==> config.mk <==
export PLATFORM = asap7
export DESIGN_NAME = xtea_enc_arbiter
export DESIGN_NICKNAME = d
export VERILOG_FILES = /design/src/rtl/xtea_enc_arbiter.sv
export SDC_FILE = /design/constraint.sdc
export NUM_CORES = 1
export LEC_CHECK = 0
export ABC_AREA = 1
export ABC_CLOCK_PERIOD_IN_PS = 285
export BUFFER_PORTS_ARGS = -buffer_cell BUFx3_ASAP7_75t_R
export CORE_AREA = 0.8 0.8 23.5 23.7
export CORNER = TC
export CTS_CLUSTER_DIAMETER = 20
export DETAILED_ROUTE_END_ITERATION = 10
export DIE_AREA = 0 0 24.3 24.5
export PLACE_DENSITY = 0.78
export RECOVER_POWER = 50
export SLEW_MARGIN = 25
export SYNTH_ARGS = -nofsm -noshare
export SYNTH_HDL_FRONTEND = slang
export SYNTH_SLANG_ARGS = --single-unit
==> constraint.sdc <==
# times in ps, capacitances in fF
create_clock -name clock -period 285 [get_ports clock]
set_input_delay 14.25 -clock clock [delete_from_list [all_inputs] [get_ports clock]]
set_output_delay 14.25 -clock clock [all_outputs]
set_load 1 [all_outputs]
==> src/rtl/xtea_enc_arbiter.sv <==
// Two-requester round-robin front end for a single XTEA encipher engine.
// The engine is restarted through its reset; the result returns with a one-cycle ack.
module xtea_enc_arbiter #(
    parameter int unsigned RST_CYCLES     = 2,
    parameter int unsigned TIMEOUT_CYCLES = 1023,
    parameter int unsigned CNT_W          = 10
) (
    input  logic         clock,
    input  logic         reset,
    input  logic         req0_valid,
    input  logic [31:0]  req0_data1,
    input  logic [31:0]  req0_data2,
    input  logic [127:0] req0_key,
    output logic         req0_ack,
    input  logic         req1_valid,
    input  logic [31:0]  req1_data1,
    input  logic [31:0]  req1_data2,
    input  logic [127:0] req1_key,
    output logic         req1_ack,
    output logic         res_valid,
    output logic         res_id,
    output logic         res_err,
    output logic [31:0]  res_data1,
    output logic [31:0]  res_data2,
    output logic         busy,
    output logic         eng_reset,
    output logic [31:0]  eng_data1,
    output logic [31:0]  eng_data2,
    output logic [127:0] eng_key,
    input  logic [31:0]  eng_out1,
    input  logic [31:0]  eng_out2,
    input  logic         eng_done
);

    localparam int unsigned      RST_W    = (RST_CYCLES > 1) ? $clog2(RST_CYCLES) : 1;
    localparam logic [RST_W-1:0] RST_LAST = RST_W'(RST_CYCLES - 1);
    localparam logic [CNT_W-1:0] WD_LAST  = CNT_W'(TIMEOUT_CYCLES - 1);

    typedef enum logic [2:0] {
        S_IDLE    = 3'd0,
        S_RST     = 3'd1,
        S_RUN     = 3'd2,
        S_CAPTURE = 3'd3,
        S_ERR     = 3'd4
    } state_t;

    state_t           state;
    state_t           state_d;
    logic [RST_W-1:0] rst_cnt;
    logic [CNT_W-1:0] wd_cnt;
    logic             grant_id;
    logic             last_grant;
    logic             req_any;
    logic             pick;
    logic             finish_d;
    logic [31:0]      op_data1;
    logic [31:0]      op_data2;
    logic [127:0]     op_key;

    // Round-robin pick: on a tie the requester that was not served last wins.
    assign req_any  = req0_valid | req1_valid;
    assign pick     = (req0_valid & req1_valid) ? ~last_grant : req1_valid;
    assign finish_d = (state_d == S_CAPTURE) || (state_d == S_ERR);

    assign eng_data1 = op_data1;
    assign eng_data2 = op_data2;
    assign eng_key   = op_key;

    always_ff @(posedge clock) begin
        if (reset) begin
            state <= S_IDLE;
        end else begin
            state <= state_d;
        end
    end

    always_comb begin
        state_d = state;
        case (state)
            S_IDLE: begin
                if (req_any) begin
                    state_d = S_RST;
                end
            end
            S_RST: begin
                if (rst_cnt == RST_LAST) begin
                    state_d = S_RUN;
                end
            end
            S_RUN: begin
                // A done seen on the final watchdog cycle still counts as success.
                if (eng_done) begin
                    state_d = S_CAPTURE;
                end else if (wd_cnt == WD_LAST) begin
                    state_d = S_ERR;
                end
            end
            S_CAPTURE: state_d = S_IDLE;
            S_ERR:     state_d = S_IDLE;
            default:   state_d = S_IDLE;
        endcase
    end

    // Datapath and registered outputs, all decoded from the next state.
    always_ff @(posedge clock) begin
        if (reset) begin
            rst_cnt    <= '0;
            wd_cnt     <= '0;
            grant_id   <= 1'b0;
            last_grant <= 1'b1;
            op_data1   <= '0;
            op_data2   <= '0;
            op_key     <= '0;
            res_data1  <= '0;
            res_data2  <= '0;
            res_id     <= 1'b0;
            res_err    <= 1'b0;
            res_valid  <= 1'b0;
            req0_ack   <= 1'b0;
            req1_ack   <= 1'b0;
            busy       <= 1'b0;
            eng_reset  <= 1'b1;
        end else begin
            eng_reset <= (state_d != S_RUN);
            busy      <= (state_d != S_IDLE);
            res_valid <= finish_d;
            req0_ack  <= finish_d & ~grant_id;
            req1_ack  <= finish_d & grant_id;

            case (state)
                S_IDLE: begin
                    if (req_any) begin
                        grant_id <= pick;
                        rst_cnt  <= '0;
                        op_data1 <= pick ? req1_data1 : req0_data1;
                        op_data2 <= pick ? req1_data2 : req0_data2;
                        op_key   <= pick ? req1_key   : req0_key;
                    end
                end
                S_RST: begin
                    rst_cnt <= rst_cnt + RST_W'(1);
                    wd_cnt  <= '0;
                end
                S_RUN: begin
                    wd_cnt <= wd_cnt + CNT_W'(1);
                    if (eng_done) begin
                        res_data1 <= eng_out1;
                        res_data2 <= eng_out2;
                        res_err   <= 1'b0;
                        res_id    <= grant_id;
                    end else if (wd_cnt == WD_LAST) begin
                        res_data1 <= '0;
                        res_data2 <= '0;
                        res_err   <= 1'b1;
                        res_id    <= grant_id;
                    end
                end
                S_CAPTURE: last_grant <= grant_id;
                S_ERR:     last_grant <= grant_id;
                default:   ;
            endcase
        end
    end

endmodule

==> results of run 1 <==
==> area by class of cell <==
cell class / instances / share of cell area
sequential: 279 / 0.221
multi-input combinational: 1054 / 0.283
clock buffer: 28 / 0.0183
tap: 168 / 0.0133
inverter: 472 / 0.0564
timing repair buffer: 1906 / 0.409
==> registers in the layout (all words and copies together), names as in the netlist, 3 cells and up <==
register,cells
res_data1,32
eng_data2,32
wd_cnt,10
res_data2,32
eng_key,128
eng_data1,32
state,3
==> metal layers <==
metal / share of wire / wire, microns
M2: 0.27 / 2530
M3: 0.50 / 4660
M4: 0.15 / 1380
M5: 0.085 / 797
M6: 0.0024 / 23
M7: 0 / 0
==> power breakdown <==
group	internal, W	switching (W)
clock network	0.000486	0.000412
logic	0.000818	0.000678
registers	0.00135	0.0000462
total	0.00265	0.00114
==> worst reg2reg max path, stage by stage, from the launching register on <==
cell	delay [ps]
DFFHQNx2	61
BUFx2	29
NAND3x2	17
INVx3	13
NAND2x2	15
INVx2	15
BUFx24	34
NAND2x2	46
BUFx2	23
AOI21x1	11
BUFx3	29
==> worst paths after layout <==
kind / endpoint / slack [ps] / start
min: eng_data1[22]$_SDFFE_PP0P_ / -0.3 / req0_data1[22]
min reg2reg: wd_cnt[6]$_SDFFE_PP0P_ / 68 / wd_cnt[6]$_SDFFE_PP0P_
max: res_data1[2]$_SDFFE_PP0P_ / -12 / state[2]$_SDFF_PP0_
max reg2reg: res_data1[2]$_SDFFE_PP0P_ / -12 / state[2]$_SDFF_PP0_
==> metrics by stage <==
| step | worst slack, ps | area (sq um) |
|---|---|---|
| 5_1_grt | -16.5 | 369 |
| 3_3_place_gp | 7.19 | 282 |
| 3_5_place_dp | 1.72 | 282 |
| 2_1_floorplan | 1.67 | 216 |
| 6_report | -12.2 | 369 |
| 4_1_cts | 1.37 | 329 |
==> synth_stat cells, drive strengths merged, types with 3 or more instances <==
master  instances  area, sq um
INV           472         20.7
DFFHQN        279         81.4
AO21          201         17.6
OA21          200         20.4
OAI21         200         23.3
AND2          197         17.2
NAND2         141         12.4
BUF           130         10.1
AOI21          69         8.05
NOR2           23         2.01
AND3            7        0.612
NOR3            5        0.802
NAND3           3        0.612
OR3             3        0.262
==> cells by family (layout without fill, tap and decap cells) <==
kind of cell / after synthesis / in the layout / share of synthesized area
AO/OA/AOI/OAI: 673 / 673 / 0.323
buffers and inverters: 602 / 2406 / 0.142
AND/OR/NAND/NOR: 381 / 381 / 0.158
flip-flops: 279 / 279 / 0.376
==> cell usage in the layout (no fill, tap or decap), drive strengths merged, types with 5 or more instances in the layout <==
cell | netlist | layout
INV | 472 | 472
NOR2 | 23 | 23
NOR3 | 5 | 5
AO21 | 201 | 201
AOI21 | 69 | 69
AND2 | 197 | 197
OAI21 | 200 | 200
BUF | 130 | 1934
AND3 | 7 | 7
OA21 | 200 | 200
NAND2 | 141 | 141
DFFHQN | 279 | 279
==> repair_timing <==
item,CTS,global route
pin swaps,0,4
hold buffers,556,573
setup buffers,0,9
cloned,0,0
gates resized for setup,1,10
setup endpoints to repair,1,192
endpoints found under the hold margin,266,221
==> run_results.csv, run 1 <==
group,metric,value,unit
outcome,status,"finished, violations left",
outcome,violations,"hold timing, setup timing",
timing,timing.final.ws_setup,-12.2,ps
route,drtAntennaViolNets,0,
floorplan,die_h,24.5,microns
cts,clock-sinks,279,
placement,io_buffers,715,
timing,setup-tns-final,-188,ps
final_layout,diodes,0,
timing,maxSlewViolCount,0,
setup_path,setup.worst_path.end_class,"register",
final_layout,final_cell_count_no_fill,3907,
setup_path,path_delay_family,"buffers and inverters",
cts,path_clk_slew,18,ps
timing,period_needed,297,ps
global_route,grt_start_max_net_pins,76,
setup_path,required,365,ps
setup_path,reg2reg_depth,10,
logic_synthesis,syn_area,216,sq um
placement,place_inst,2743,
global_route,grt_pass1_wl,10500,microns
cts,clock_latency,85,ps
global_route,grt_pass1_vias,20964,
logic_synthesis,yosys_warnings,1,
final_layout,multi_input_area,104,sq um
global_route,grt_overflow_total,0,
cts,cts_tree,"built",
logic_synthesis,yosysSeqAreaShare,0.376,
placement,dpl.hpwl,4840,microns
logic_synthesis,ys_types,27,
timing,finClkSkew,6.41,ps
global_route,grt_usage,0.137,
floorplan,io_pins,716,
final_layout,nets,4182,
setup_path,cp_slowest_cell,"DFFHQNx2",
power,leakagePower,354,nW
cts,cts_inserted_buffers,16,
logic_synthesis,syn-instance-count,1935,
logic_synthesis,yosys_register_bits,279,
timing,rsz0062_at_grt,"true",
route,vias,25895,
run,cap_violations,0,
power,finalPower,0.00379,W
setup_path,cp_num_buf_inv,6,
route,drt-wirelength-per-cell,2.40,microns
timing,setup_viol,47,
floorplan,core_area,514,sq um
floorplan,die_x,24.3,microns
route,drt_iter0_markers,531,
final_layout,syn2layout_area_growth,70.7,%
setup_path,critical_path.max_stage_delay,61,ps
global_route,gr-usage-m4,0.0689,
setup_path,crit_type,"register to register",
worst_hold_path,hold_depth,6,
final_layout,drive_gt1_frac,0.627,
global_route,top_usage_layer,"M3",
route,vias_per_cell,6.63,
worst_hold_path,hp-class,"primary input to register",
timing,hold_ws,-0.331,ps
cts,clockBufferDepth,3,
final_layout,fin_util,0.717,
floorplan,die-area,595,sq um
timing,slew_headroom,0.194,
cts,cts-root-buf,"BUFx8",
global_route,grt_util_m2,0.253,
floorplan,start_util,0.420,
logic_synthesis,synth_nets,2388,
global_route,gr-usage-m3,0.284,
timing,period_share,1.04,
cts,h-tree-depth,1,
power,ir_drop,0.00533,V
setup_path,path_cells,"BUFx2, NAND3x2, INVx3, NAND2x2, INVx2, BUFx24, NAND2x2, BUFx2, AOI21x1, BUFx3",
setup_path,cp-start-kind,"register",
floorplan,rows,84,
logic_synthesis,ys.flop_type,"DFFHQNx1",
route,first_pass_iters,6,
final_layout,fillers,1722,
timing,tightest_slew,258,ps
setup_path,cp.arrival,377,ps
power,p_per_area,10300,mW/mm^2
placement,gp_congestion,0.618,
logic_synthesis,async_flop_share,0,
logic_synthesis,synth_area_per_cell,0.112,sq um
timing,finalHoldViolCount,1,
route,drt-total-wl,9400,microns
final_layout,area.sequential,81.4,sq um
setup_path,cp.depth,10,
setup_path,path_max_fanout,66,
timing,clock.fmax,3.36,GHz
route,drcViolationCount,0,
Power figures use the tool's default switching activity.
==> inputs of run 2 (changes only) <==
--- a/config.mk
+++ b/config.mk
@@ -5,15 +5,14 @@
 export SDC_FILE = /design/constraint.sdc
 export NUM_CORES = 1
 export LEC_CHECK = 0
-export ABC_AREA = 1
 export ABC_CLOCK_PERIOD_IN_PS = 285
 export BUFFER_PORTS_ARGS = -buffer_cell BUFx3_ASAP7_75t_R
-export CORE_AREA = 0.8 0.8 23.5 23.7
+export CORE_AREA = 0.8 0.8 23.9 24.1
 export CORNER = TC
 export CTS_CLUSTER_DIAMETER = 20
 export DETAILED_ROUTE_END_ITERATION = 10
-export DIE_AREA = 0 0 24.3 24.5
-export PLACE_DENSITY = 0.78
+export DIE_AREA = 0 0 24.7 24.9
+export PLACE_DENSITY = 0.72
 export RECOVER_POWER = 50
 export SLEW_MARGIN = 25
 export SYNTH_ARGS = -nofsm -noshare
==> run 2 against run 1 <==
Clock power down 4.9%. Sequential share of layout area rose by 4.0 points. Via count decreased by 20%. Core utilization is 13 points lower. Critical endpoint is now eng_key[102]$_SDFFE_PP0P_. The run ends with setup timing unresolved. Cell count down 21%. Sequential power is 3% lower. First-iteration DRC count down 38%. Clock-buffer cell count shrank 2.
==> run_results.csv, run 2 <==
group,metric,value,unit
setup_path,cp.arrival,406,ps
timing,clock.fmax,3.05,GHz
setup_path,required,364,ps
power,power.switching,0.000883,W
timing,finalHoldViolCount,0,
power,intPower,0.00241,W
outcome,violations,"setup timing",
floorplan,core_area,535,sq um
timing,tightest_slew,216,ps
final_layout,fillers,2338,
logic_synthesis,ys.flop_type,"DFFHQNx1",
route,vias_per_cell,6.71,
power,p_per_area,10600,mW/mm^2
timing,slew_headroom,0.324,
logic_synthesis,yosys_warnings,1,
timing,timing.final.ws_setup,-42.6,ps
route,drt-wirelength-per-cell,2.33,microns
global_route,grt_pass1_wl,9860,microns
power,leakagePower,309,nW
route,drcViolationCount,0,
timing,rsz0062_at_grt,"true",
logic_synthesis,syn-instance-count,1595,
cts,cts-root-buf,"BUFx8",
global_route,grt_overflow_total,0,
floorplan,die_h,24.9,microns
power,clockPowerShare,0.259,
timing,setup_viol,87,
route,drt_iter0_markers,328,
timing,setup-tns-final,-1673,ps
cts,cts_inserted_buffers,17,
run,cap_violations,0,
global_route,grt_usage,0.124,
floorplan,io_pins,716,
final_layout,syn2layout_area_growth,60.7,%
final_layout,most-common-layout-cells,"BUFx2 (818), BUFx3 (578), AND2x2 (365)",
final_layout,largest_register_ffs,128,
route,drtAntennaViolNets,0,
power,power_frac_seq,0.412,
floorplan,start_util,0.362,
power,combPwrFrac,0.329,
outcome,status,"finished, violations left",
logic_synthesis,synth_top_area_frac,0.419,
logic_synthesis,synth_area_leaders,"DFFHQNx1 (42%), AND2x2 (17%), OA211x2 (12%)",
cts,clockBufferDepth,3,
worst_hold_path,hp-class,"primary input to register",
setup_path,path_max_fanout,79,
setup_path,crit_type,"register to register",
logic_synthesis,syn_area,194,sq um
logic_synthesis,synth.most_common_cell,"AND2x2",
logic_synthesis,ys_top_cells_by_count,"AND2x2 (387), DFFHQNx1 (279), INVx1 (275), OR3x1 (206), OA211x2 (195)",
floorplan,die_x,24.7,microns
final_layout,multi_input_area,91.6,sq um
cts,h-tree-depth,1,
final_layout,final_cell_count_no_fill,3088,
cts,clock-sinks,279,
global_route,grt_pass1_vias,18868,
placement,dpl.hpwl,4520,microns
logic_synthesis,synth_area_per_cell,0.122,sq um
route,vias,20716,
final_layout,final_common_cell,"BUFx2",
floorplan,rows,86,
power,p_sw_frac,0.268,
final_layout,diodes,0,
final_layout,nets,3359,
timing,period_needed,328,ps
floorplan,die-area,615,sq um
placement,io_buffers,715,
final_layout,drive_gt1_frac,0.716,
placement,place_inst,2403,
logic_synthesis,yosys_register_bits,279,
final_layout,area.sequential,81.4,sq um
timing,period_share,1.15,
global_route,grt_start_max_net_pins,90,
timing,finClkSkew,8.90,ps
logic_synthesis,yosysSeqAreaShare,0.419,
logic_synthesis,synth_nets,2048,
timing,maxSlewViolCount,0,
setup_path,cp-start-kind,"register",
cts,clock_latency,88,ps
placement,gp_congestion,0.618,
cts,path_clk_slew,17,ps
setup_path,reg2reg_slack,-43,ps
logic_synthesis,yosysTopAreaCell,"DFFHQNx1",
logic_synthesis,ys_types,24,
route,drt-total-wl,7200,microns
cts,cts_tree,"built",
setup_path,setup.worst_path.end_class,"register",
power,ir_drop,0.00442,V
logic_synthesis,async_flop_share,0,
route,first_pass_iters,4,
==> run 2: final cells by class <==
type                            instances  share of cell area
Clock buffer                           26              0.0192
Clock inverter                          3            0.000936
Inverter                              275              0.0387
Multi-Input combinational cell        915               0.294
Sequential cell                       279               0.261
Tap cell                              172              0.0161
Timing Repair Buffer                 1418               0.370
==> run 2: layer usage <==
metal  vias up  routed length [microns]  GRT usage
M1        7787                        -          -
M2       10483                     2170      0.245
M3        1939                     3490      0.258
M4         505                     1060     0.0591
M5           2                      480     0.0428
M6           0                        0          0
M7           -                        0          0
==> run 2: cells by family after synthesis <==
group | count (synthesis) | synth area share
buffers and inverters | 401 | 0.116
flip-flops | 279 | 0.419
AND/OR/NAND/NOR | 629 | 0.285
AO/OA/AOI/OAI | 286 | 0.180
==> run 2: path summary, 6_finish.rpt <==
path | start | cells past startpoint | to
max | last_grant$_SDFFE_PP1P_ | 5 | eng_key[102]$_SDFFE_PP0P_
min | eng_out2[23] | 5 | res_data2[23]$_SDFFE_PP0P_
max reg2reg | last_grant$_SDFFE_PP1P_ | 5 | eng_key[102]$_SDFFE_PP0P_
min reg2reg | res_id$_SDFFE_PP0P_ | 2 | res_id$_SDFFE_PP0P_
==> run 2: power by group through the flow <==
stage | combinational [W] | sequential, W | clock [W]
floorplan | 0.000522 | 0.00139 | 0
global placement | 0.000882 | 0.00139 | 0
detailed placement | 0.000886 | 0.00139 | 0
CTS | 0.00103 | 0.00136 | 0.000861
global route | 0.00112 | 0.00136 | 0.000892
finish | 0.00108 | 0.00135 | 0.000853
==> run 2: timing repair <==
action                                 in CTS  in global routing
gates resized for setup                     0                 46
setup endpoints to repair                   0                171
setup buffers                               0                  6
hold buffers                              488                158
endpoints found under the hold margin     278                131
==> run 2: metrics by stage <==
| stage | hold WS (ps) | area, sq um | setup slack, ps | power (W) | utilization |
|---|---|---|---|---|---|
| finish | 4.59 | 312 | -42.6 | 0.00329 | 0.582 |
| detailed placement | 31.1 | 257 | 13.9 | 0.00228 | 0.480 |
| CTS | -25.0 | 299 | 3.29 | 0.00325 | 0.558 |
| floorplan | 11.7 | 194 | 6.02 | 0.00191 | - |
| global placement | 32.4 | 257 | 17.4 | 0.00227 | 0.480 |
| global route | -0.0380 | 312 | -33.4 | 0.00337 | 0.582 |
==> run 2: worst max-delay path, cell delays in order (launching register included) <==
cell	delay [ps]
DFFHQNx1	56
OA21x2	38
BUFx10	32
AND2x2	58
OR3x1	32
OA211x2	37
